File: config.mk
export PLATFORM = asap7
export DESIGN_NAME = acc_sequencer
export DESIGN_NICKNAME = d
export VERILOG_FILES = /design/src/rtl/acc_sequencer.sv
export SDC_FILE = /design/constraint.sdc
export NUM_CORES = 1
export LEC_CHECK = 0
export ABC_CLOCK_PERIOD_IN_PS = 380
export BUFFER_PORTS_ARGS = -buffer_cell BUFx2_ASAP7_75t_R
export CORE_UTILIZATION = 40
export CORNER = BC
export DETAILED_ROUTE_END_ITERATION = 8
export PLACE_DENSITY = 0.67
export SLEW_MARGIN = 20
export SYNTH_ARGS = -nofsm -noshare
export SYNTH_HDL_FRONTEND = slang
export SYNTH_SLANG_ARGS = --single-unit
File: constraint.sdc
# times in ps, capacitances in fF
create_clock -name clk -period 380 [get_ports clk]
set_clock_uncertainty 5 [all_clocks]
set_input_delay 76 -clock clk [delete_from_list [all_inputs] [get_ports clk]]
set_output_delay 76 -clock clk [all_outputs]
set_load 10 [all_outputs]
File: src/rtl/acc_sequencer.sv
// acc_sequencer: runs a fixed-length accumulation of unsigned samples.
// A run is started with start/num_samples, clears the accumulator for one
// cycle, then adds num_samples accepted samples and pulses done.
//
// Handshake: a sample transfers on a rising edge where in_valid=1 and
// in_ready=1. in_ready depends only on the FSM state (high in ACCUM), never on
// in_valid. A producer may hold in_valid low to stall. An abort in the same
// cycle wins, and that sample is not added.
module acc_sequencer #(
    parameter int WORD_LENGTH = 8,
    parameter int SUM_LENGTH  = 16,
    parameter int COUNT_WIDTH = 4
) (
    input  logic                   clk,
    input  logic                   reset,
    input  logic                   start,
    input  logic                   abort,
    input  logic [COUNT_WIDTH-1:0] num_samples,
    input  logic                   in_valid,
    input  logic [WORD_LENGTH-1:0] in_data,
    output logic                   in_ready,
    output logic [SUM_LENGTH-1:0]  sum_out,
    output logic                   busy,
    output logic                   done,
    output logic                   overflow
);

    typedef enum logic [1:0] {
        S_IDLE  = 2'd0,
        S_CLEAR = 2'd1,
        S_ACCUM = 2'd2,
        S_DONE  = 2'd3
    } state_e;

    // state_q is kept as a named enum so checkers can bind to it directly.
    state_e                 state_q, state_d;
    logic [COUNT_WIDTH-1:0] remaining_q, remaining_d;
    logic [SUM_LENGTH-1:0]  sum_q, sum_d;
    logic                   ovf_q, ovf_d;
    logic [SUM_LENGTH:0]    add_w;

    // One extra bit captures the carry out of the wrapping add.
    assign add_w = {1'b0, sum_q} + {{(SUM_LENGTH + 1 - WORD_LENGTH){1'b0}}, in_data};

    // State and datapath registers; reset clears everything at once.
    always_ff @(posedge clk or negedge reset) begin
        if (!reset) begin
            state_q     <= S_IDLE;
            remaining_q <= '0;
            sum_q       <= '0;
            ovf_q       <= 1'b0;
        end else begin
            state_q     <= state_d;
            remaining_q <= remaining_d;
            sum_q       <= sum_d;
            ovf_q       <= ovf_d;
        end
    end

    // Next-state and datapath update for the run sequence.
    always_comb begin
        state_d     = state_q;
        remaining_d = remaining_q;
        sum_d       = sum_q;
        ovf_d       = ovf_q;
        case (state_q)
            S_IDLE: begin
                // A zero-length run is meaningless and is ignored.
                if (start && (num_samples != '0)) begin
                    state_d     = S_CLEAR;
                    remaining_d = num_samples;
                end
            end
            S_CLEAR: begin
                if (abort) begin
                    state_d = S_IDLE;
                end else begin
                    sum_d   = '0;
                    ovf_d   = 1'b0;
                    state_d = S_ACCUM;
                end
            end
            S_ACCUM: begin
                if (abort) begin
                    state_d = S_IDLE;
                end else if (in_valid) begin
                    sum_d       = add_w[SUM_LENGTH-1:0];
                    ovf_d       = ovf_q | add_w[SUM_LENGTH];
                    remaining_d = remaining_q - 1'b1;
                    if (remaining_q == COUNT_WIDTH'(1)) begin
                        state_d = S_DONE;
                    end
                end
            end
            S_DONE: begin
                state_d = S_IDLE;
            end
            default: begin
                state_d = S_IDLE;
            end
        endcase
    end

    // Status outputs decode the state alone so reset forces them low at once.
    assign in_ready = (state_q == S_ACCUM);
    assign busy     = (state_q == S_CLEAR) || (state_q == S_ACCUM);
    assign done     = (state_q == S_DONE);
    assign sum_out  = sum_q;
    assign overflow = ovf_q;

endmodule
==> out/qor.txt, run 1 <==
status: finished clean
ys flop type: DFFASRHQNx1
Worst Hold Class: reg -> reg
Avg Cell Area, Syn: 0.131 um2
WS Path Type: reg -> out
Ys Warns: 1
PwrDens: 12900 nW/um2
DIE AREA: 94.4 um2
via count: 1815
DRC Markers: 0
DR iter-0 viols: 36
clock latency on the worst-skew pair: 37 ps
total grt overflow: 0
fin area: 29.2 um2
CP Cell Sequence: NAND2x1, INVx1, BUFx2
final core occ: 0.504
Die Height: 9.72 um
Die W: 9.72 um
clk slew on worst S/H paths: 32 ps
post-detail-place hpwl: 342 um
Hold Buf Count CTS: 0
final setup fails: 0
CTS Buf Count: 3
worst vdd ir: 0.00257 V
clock sinks: 23
PostCTS Resize Cnt: 0
gr usage total: 0.0574
grt M4 use: 0.0211
Synth cell types: 35
setup bufs post-CTS: 0
crit path max fanout: 10
max frequency: 3480 MHz
Worst Tran Pin Value: 85.0 ps
min Tclk post-route: 288 ps
Ports: 37
CTS tree: built
CTS Root Cell: BUFx2
port bufs: 36
Ant. Diodes: 0
share of layout cells above drive strength 1: 0.320
global routing's busiest layer: M2
core area: 58.0 um2
worst path required time: 299 ps
antenna violation net count after detailed routing: 0
Critical Path AT: 207 ps
Cells after Synth: 182
register area share after synthesis: 0.366
Max Cap Viol: 0
FP Rows: 28
final net count: 260
vias in the first global route: 1728
placed inst area: 28.7 um2
period utilisation layout: 0.757
slowest stage cell, crit path: DFFASRHQNx1
unrepaired setup endpoints after global routing: false
final max-slew violation count: 0
mapped cell area: 23.8 um2
Starting Density: 0.411
grt M3 use: 0.117
P_leak: 14.7 nW
M2 global-route usage: 0.122
Routed WL: 444 um
Avg WL per Cell: 1.49 um
htree depth: 1
Placer Congestion: 0.499
Area Overhead vs Synth: 22.6%
largest net degree at the start of global routing: 24
CP Launch Type: flip-flop
Rel. slew slack: 0.735
Final TNS setup: 0 ps
#FFs+latches synth: 23
slowest stage delay, CP: 65 ps
worst-case clock buffer depth: 2
Post-synth ARST share: 1.00
first-pass iteration count of the detailed router: 2
DR vias/cell: 6.11
Setup crit end kind: primary output
global-route wire length before repair: 727 um
Final Hold Vio Count: 0
-- final timing paths --
| path | from | endpoint | slack [ps] | cells past startpoint |
|---|---|---|---|---|
| max | state_q[0]$_DFFE_PN0P_ | in_ready | 92 | 3 |
| min | sum_out[7]$_DFFE_PN0P_ | sum_out[7]$_DFFE_PN0P_ | 35 | 1 |
| max reg2reg | sum_out[0]$_DFFE_PN0P_ | sum_out[12]$_DFFE_PN0P_ | 105 | 9 |
| min reg2reg | sum_out[7]$_DFFE_PN0P_ | sum_out[7]$_DFFE_PN0P_ | 35 | 1 |
| max in group asynchronous | reset | sum_out[10]$_DFFE_PN0P_ | 310 | 1 |
| min in group asynchronous | reset | sum_out[2]$_DFFE_PN0P_ | 39 | 1 |
-- power breakdown --
| part | internal (W) | switching (W) | leakage (nW) |
|---|---|---|---|
| registers | 0.0000928 | 0.0000243 | 2.42 |
| logic | 0.0000782 | 0.000122 | 11.9 |
| clock network | 0.0000287 | 0.0000303 | 0.359 |
-- through the flow --
step	setup slack, ps	power, W	hold slack (ps)	std cells
after floorplan	106	0.000288	31.9	204
after global placement	84.1	0.000319	33.3	293
after detailed placement	82.7	0.000320	33.4	293
after CTS	92.4	0.000377	34.3	297
after global routing	83.9	0.000387	35.5	297
final	92.4	0.000376	34.5	297
-- critical path: cells and delay by family, from the launching register on --
family                 cells  cell delay (ps)
buffers and inverters      2               61
flip-flops                 1               65
AND/OR/NAND/NOR            1               41
-- layer usage --
layer / routed length (um) / part of all wire
M2: 176 / 0.40
M3: 224 / 0.50
M4: 30 / 0.068
M5: 14 / 0.032
M6: 0 / 0
M7: 0 / 0
-- Yosys cell counts (all sizes together) (4+ instances only) --
master	number	share of area
XNOR2	9	0.061
NAND2	9	0.033
AND2	6	0.022
NOR2	7	0.026
INV	32	0.061
OA21	4	0.017
AOI21	6	0.029
OR3	17	0.067
OA211	7	0.034
AND3	12	0.045
OAI21	12	0.059
AO21	15	0.055
DFFASRHQN	23	0.37
-- cells by family after synthesis --
kind of cell / synth area share
adders and majority gates: 0.0251
xor gates and xnor gates: 0.0612
AOI/OAI and AO/OA: 0.251
and+or+nand+nor: 0.222
other: 0.00184
DFF: 0.366
buffers and inverters: 0.0729
-- cell type report --
type / instances / area, um2
Inverter: 32 / 1.44
Multi-Input combinational cell: 123 / 13.3
Fill cell: 363 / 28.8
Clock buffer: 4 / 0.452
Tie cell: 23 / 1.01
Timing Repair Buffer: 36 / 2.62
Tap cell: 56 / 1.63
Sequential cell: 23 / 8.72
-- sequential cells by signal (all words and copies together), names as in the netlist --
name	cells
state_q	2
overflow	1
sum_out	16
remaining_q	4
-- placed cells by master (no fill, tap or decap), drive strengths merged, types with 2 or more instances in the layout --
| master | n |
|---|---|
| OAI21 | 12 |
| OA211 | 7 |
| AOI21 | 6 |
| INV | 32 |
| OA21 | 4 |
| NAND2 | 9 |
| OR3 | 17 |
| AND2 | 6 |
| AND3 | 12 |
| AO22 | 2 |
| AO21 | 15 |
| TIEHI | 23 |
| NOR2 | 7 |
| DFFASRHQN | 23 |
| MAJ | 3 |
| OAI22 | 3 |
| AND5 | 2 |
| XNOR2 | 9 |
| BUF | 40 |
No activity file was read; power rests on OpenSTA's default activity.
==> run 2, diff against run 1 <==
Settings changed: ABC_CLOCK_PERIOD_IN_PS 380 to 300.
Clock period 380 ps to 300 ps, I/O delays scaled along.
==> out/qor.txt, run 2 (synthesis gave the netlist of run 1 again) <==
Die W: 9.72 um (unchanged)
Worst Hold Class: in -> async (was reg -> reg)
FP Rows: 28 (unchanged)
DR iter-0 viols: 40 (was 36)
Max Cap Viol: 0 (unchanged)
via count: 1820 (was 1815)
largest net degree at the start of global routing: 24 (unchanged)
core area: 58.0 um2 (unchanged)
combinational fraction of design power: 0.534 (was 0.532)
setup bufs post-CTS: 0 (unchanged)
Final Hold Vio Count: 0 (unchanged)
port bufs: 36 (unchanged)
Setup crit start: state_q[1]$_DFFE_PN0P_ (was state_q[0]$_DFFE_PN0P_)
CP Launch Type: flip-flop (unchanged)
antenna violation net count after detailed routing: 0 (unchanged)
PwrDens: 16200 nW/um2 (was 12900 nW/um2)
status: finished clean (unchanged)
M2 wire length: 176 um (unchanged)
clock sinks: 23 (unchanged)
Area Overhead vs Synth: 23.7% (was 22.6%)
WS Path Type: reg -> out (unchanged)
worst vdd ir: 0.00374 V (was 0.00257 V)
sw power: 0.000223 W (was 0.000177 W)
Seq pwr share: 0.310 (was 0.311)
global-route wire length before repair: 739 um (was 727 um)
Crit path top cell by count: INVx1
vias in the first global route: 1765 (was 1728)
htree depth: 1 (unchanged)
clk slew on worst S/H paths: 30 ps (was 32 ps)
Placer Congestion: 0.511 (was 0.499)
PostCTS Resize Cnt: 0 (unchanged)
clock latency on the worst-skew pair: 37 ps (about the same)
total grt overflow: 0 (unchanged)
post-detail-place hpwl: 347 um (was 342 um)
DR WL M4: 32 um (was 30 um)
min Tclk post-route: 272 ps
Die Height: 9.72 um (unchanged)
# placed instances: 296 (was 293)
DR vias/cell: 6.07 (was 6.11)
WHS: 23.9 ps (was 34.5 ps)
P_leak: 15.1 nW (was 14.7 nW)
DIE AREA: 94.4 um2 (unchanged)
max frequency: 3680 MHz
CP top delay family: buffers and inverters (was flip-flops)
max reg flops: 16 (unchanged)
Design Power: 0.000477 W (was 0.000376 W)
share of layout cells above drive strength 1: 0.328 (was 0.320)
crit path max fanout: 10 (unchanged)
Ports: 37 (unchanged)
gr usage total: 0.0584 (was 0.0574)
DR WL M3: 209 um (was 224 um)
final setup fails: 0 (unchanged)
most frequent cells in the layout: BUFx2, INVx1, DFFASRHQNx1, TIEHIx1, AO21x1 (unchanged)
Hold Buf Count CTS: 0 (unchanged)
unrepaired setup endpoints after global routing: false (unchanged)
Avg WL per Cell: 1.45 um (was 1.49 um)
Routed WL: 436 um (was 444 um)
CP Cell Sequence: INVx1, NAND2x1, INVx1, BUFx2 (was NAND2x1, INVx1, BUFx2)
Switching Share: 0.467 (was 0.469)
slowest stage cell, crit path: DFFASRHQNx1 (unchanged)
Internal: 0.000254 W (was 0.000200 W)
Starting Density: 0.411 (unchanged)
slowest stage delay, CP: 59 ps (was 65 ps)
Setup crit end kind: primary output (unchanged)
final net count: 263 (was 260)
Rel. slew slack: 0.765 (was 0.735)
worst path required time: 235 ps (was 299 ps)
RR Startpoint: sum_out[0]$_DFFE_PN0P_ (unchanged)
final max-slew violation count: 0 (unchanged)
clock network fraction of total power: 0.156 (was 0.157)
period utilisation layout: 0.906
CTS Buf Count: 3 (unchanged)
DRC Markers: 0 (unchanged)
CTS tree: built (unchanged)
Worst Path Buf+Inv: 3 (was 2)
final core occ: 0.508 (was 0.504)
CTS Root Cell: BUFx2 (unchanged)
first-pass iteration count of the detailed router: 4 (was 2)
Critical Path AT: 207 ps (about the same)
commonest non-fill, non-tap cell in the layout: BUFx2 (unchanged)
worst-case clock buffer depth: 2 (unchanged)
final instance count without filler cells: 300 (was 297)
Worst Tran Pin Value: 75.1 ps (was 85.0 ps)
Ant. Diodes: 0 (unchanged)
Final TNS setup: 0 ps (unchanged)
FILL cells: 319 (was 363)
[run 2: cell count changes in the layout (fill, tap and decap cells not counted), sizes merged]
cell / delta
BUF: +3
[run 2: layout make-up]
class                           count  area, um2  area share
Tie cell                           23       1.01      0.0342
Inverter                           32       1.44      0.0490
Timing Repair Buffer               39       2.89      0.0980
Tap cell                           56       1.63      0.0554
Multi-Input combinational cell    123       13.3       0.452
Sequential cell                    23       8.72       0.296
Clock buffer                        4      0.452      0.0153
[run 2: power by group through the flow]
stage	clock network, W	logic (W)	registers (W)
global route	0.0000783	0.000265	0.000150
floorplan	0	0.000217	0.000147
CTS	0.0000752	0.000256	0.000148
detailed placement	0	0.000256	0.000151
global placement	0	0.000255	0.000151
finish	0.0000744	0.000255	0.000148
[run 2: layer usage]
metal / up-vias / GRT usage / share of wire
M5: 0 / 0.0215 / 0.041
M7: - / 0 / 0
M4: 22 / 0.0207 / 0.073
M1: 721 / - / -
M2: 995 / 0.129 / 0.40
M6: 0 / 0 / 0
M3: 82 / 0.114 / 0.48
[run 2: final timing paths]
kind	endpoint	slack [ps]	cells after the start
max	in_ready	28	4
min	sum_out[2]$_DFFE_PN0P_	24	1
max reg2reg	sum_out[14]$_DFFE_PN0P_	34	10
min reg2reg	sum_out[7]$_DFFE_PN0P_	34	1
max in group asynchronous	sum_out[6]$_DFFE_PN0P_	248	1
min in group clk	sum_out[7]$_DFFE_PN0P_	34	1
[run 2: metrics by stage]
stage / worst slack [ps] / area [um2]
after global routing: 20.0 / 29.5
after CTS: 27.9 / 29.5
final: 28.1 / 29.5
after global placement: 27.4 / 29.0
after detailed placement: 23.6 / 29.0
after floorplan: 25.8 / 24.8
==> run 3, diff against run 2 <==
--- a/config.mk
+++ b/config.mk
@@ -8,8 +8,8 @@
 export ABC_CLOCK_PERIOD_IN_PS = 300
 export BUFFER_PORTS_ARGS = -buffer_cell BUFx2_ASAP7_75t_R
-export CORE_UTILIZATION = 40
+export CORE_UTILIZATION = 56
 export CORNER = BC
 export DETAILED_ROUTE_END_ITERATION = 8
-export PLACE_DENSITY = 0.67
+export PLACE_DENSITY = 0.87
 export SLEW_MARGIN = 20
 export SYNTH_ARGS = -nofsm -noshare
--- a/constraint.sdc
+++ b/constraint.sdc
@@ -4,3 +4,3 @@
 set_input_delay 60 -clock clk [delete_from_list [all_inputs] [get_ports clk]]
 set_output_delay 60 -clock clk [all_outputs]
-set_load 10 [all_outputs]
+set_load 2 [all_outputs]
==> out/qor.txt, run 3 (synthesis gave the netlist of run 1 again) <==
status: finished clean (unchanged)
total grt overflow: 0 (unchanged)
CP Launch Type: flip-flop (unchanged)
Ports: 37 (unchanged)
CP Depth: 9 (was 4)
most frequent cells in the layout: BUFx2, INVx1, DFFASRHQNx1, TIEHIx1, AO21x1 (unchanged)
Avg WL per Cell: 1.47 um (was 1.45 um)
gr usage total: 0.0780 (was 0.0584)
unrepaired setup endpoints after global routing: false (unchanged)
clk slew on worst S/H paths: 29 ps (was 30 ps)
max frequency: 3640 MHz (was 3680 MHz)
final setup margin: 25.6 ps (was 28.1 ps)
htree depth: 1 (unchanged)
clock sinks: 23 (unchanged)
worst path required time: 319 ps (was 235 ps)
Max Cap Viol: 0 (unchanged)
Final Hold Vio Count: 0 (unchanged)
Area Overhead vs Synth: 21.7% (was 23.7%)
Placer Congestion: 0.501 (was 0.511)
M2 wire length: 150 um (was 176 um)
PwrDens: 14700 nW/um2 (was 16200 nW/um2)
worst-case clock buffer depth: 2 (unchanged)
crit path max fanout: 12 (was 10)
largest net degree at the start of global routing: 24 (unchanged)
CTS Root Cell: BUFx2 (unchanged)
clock latency on the worst-skew pair: 36 ps (was 37 ps)
reg2reg path depth: 9 (was 10)
WS Path Type: reg -> reg (was reg -> out)
min Tclk post-route: 274 ps (was 272 ps)
Crit path top cell by count: MAJx2 (was INVx1)
DR WL M4: 48 um (was 32 um)
FP Rows: 23 (was 28)
worst vdd ir: 0.00437 V (was 0.00374 V)
Hold Buf Count CTS: 0 (unchanged)
DR vias/cell: 6.28 (was 6.07)
multi-input combinational cell area: 13.3 um2 (unchanged)
fin area: 29.0 um2 (was 29.5 um2)
slowest stage cell, crit path: DFFASRHQNx1 (unchanged)
Ant. Diodes: 0 (unchanged)
grt M3 use: 0.161 (was 0.114)
Worst Hold Class: in -> async (unchanged)
placed inst area: 28.5 um2 (was 29.0 um2)
grt M4 use: 0.0307 (was 0.0207)
Worst Path Buf+Inv: 1 (was 3)
global routing's busiest layer: M2 (unchanged)
Critical Path AT: 293 ps (was 207 ps)
CTS tree: built (unchanged)
port bufs: 36 (unchanged)
P_leak: 14.8 nW (was 15.1 nW)
register area: 8.72 um2 (unchanged)
share of layout cells above drive strength 1: 0.322 (was 0.328)
DRC Markers: 0 (unchanged)
setup bufs post-CTS: 0 (unchanged)
via count: 1808 (was 1820)
first-pass iteration count of the detailed router: 2 (was 4)
antenna violation net count after detailed routing: 0 (unchanged)
Rel. slew slack: 0.737 (was 0.765)
CTS Buf Count: 3 (unchanged)
final setup fails: 0 (unchanged)
PostCTS Resize Cnt: 0 (unchanged)
commonest non-fill, non-tap cell in the layout: BUFx2 (unchanged)
max reg flops: 16 (unchanged)
period utilisation layout: 0.915 (was 0.906)
Routed WL: 423 um (was 436 um)
Setup crit end kind: flip-flop (was primary output)
DR WL M3: 211 um (was 209 um)
vias in the first global route: 1717 (was 1765)
core area: 40.2 um2 (was 58.0 um2)
CP top delay family: adder cells (was buffers and inverters)
Setup WS pre-CTS: 17.9 ps (was 23.6 ps)
final max-slew violation count: 0 (unchanged)
Starting Density: 0.592 (was 0.411)
global-route wire length before repair: 718 um (was 739 um)
Die Height: 8.52 um (was 9.72 um)
CP Cell Sequence: INVx1, AND2x2, FAx1, MAJx2, MAJx2, OAI21x1, AOI22x1, OR3x4, AND3x1 (was INVx1, NAND2x1, INVx1, BUFx2)
FILL cells: 231 (was 319)
post-detail-place hpwl: 337 um (was 347 um)
Design Power: 0.000426 W (was 0.000477 W)
Worst Tran Pin Value: 84.1 ps (was 75.1 ps)
M2 global-route usage: 0.168 (was 0.129)
DIE AREA: 72.6 um2 (was 94.4 um2)
final net count: 261 (was 263)
WHS: 24.5 ps (was 23.9 ps)
slowest stage delay, CP: 50 ps (was 59 ps)
Die W: 8.52 um (was 9.72 um)
DR iter-0 viols: 58 (was 40)
Final TNS setup: 0 ps (unchanged)
## run 3: changes by cell type in the layout (fill, tap and decap cells not counted)
| cell | delta |
|---|---|
| BUFx3 | -2 |
## run 3: metrics by stage
stage	util	instances
final	0.720	288
after global routing	0.720	288
after CTS	0.720	288
after detailed placement	0.709	284
after global placement	0.709	284
after floorplan	-	204
## run 3: worst paths after layout
kind | start | to | slack (ps)
min in group clk | sum_out[7]$_DFFE_PN0P_ | sum_out[7]$_DFFE_PN0P_ | 36
max in group asynchronous | reset | sum_out[9]$_DFFE_PN0P_ | 247
setup reg to reg | sum_out[0]$_DFFE_PN0P_ | sum_out[12]$_DFFE_PN0P_ | 26
hold reg to reg | sum_out[7]$_DFFE_PN0P_ | sum_out[7]$_DFFE_PN0P_ | 36
setup / recovery | sum_out[0]$_DFFE_PN0P_ | sum_out[12]$_DFFE_PN0P_ | 26
hold / removal | reset | sum_out[2]$_DFFE_PN0P_ | 24
## run 3: layout make-up
type / instances / share of cell area
tie cells: 23 / 0.0347
clock buffers: 4 / 0.0156
well taps: 46 / 0.0463
flip-flops and latches: 23 / 0.301
multi-input cells: 123 / 0.459
repair buffers: 37 / 0.0936
inverters: 32 / 0.0498
## run 3: layer usage
| metal | vias up | share of wire |
|---|---|---|
| M7 | - | 0 |
| M6 | 0 | 0 |
| M5 | 0 | 0.031 |
| M4 | 21 | 0.11 |
| M3 | 99 | 0.50 |
| M2 | 971 | 0.35 |
| M1 | 717 | - |
## run 3: report_power, final
| group | internal (W) | switching (W) | total (W) |
|---|---|---|---|
| combinational | 0.0000991 | 0.000105 | 0.000204 |
| sequential | 0.000117 | 0.0000308 | 0.000148 |
| clock | 0.0000363 | 0.0000365 | 0.0000728 |
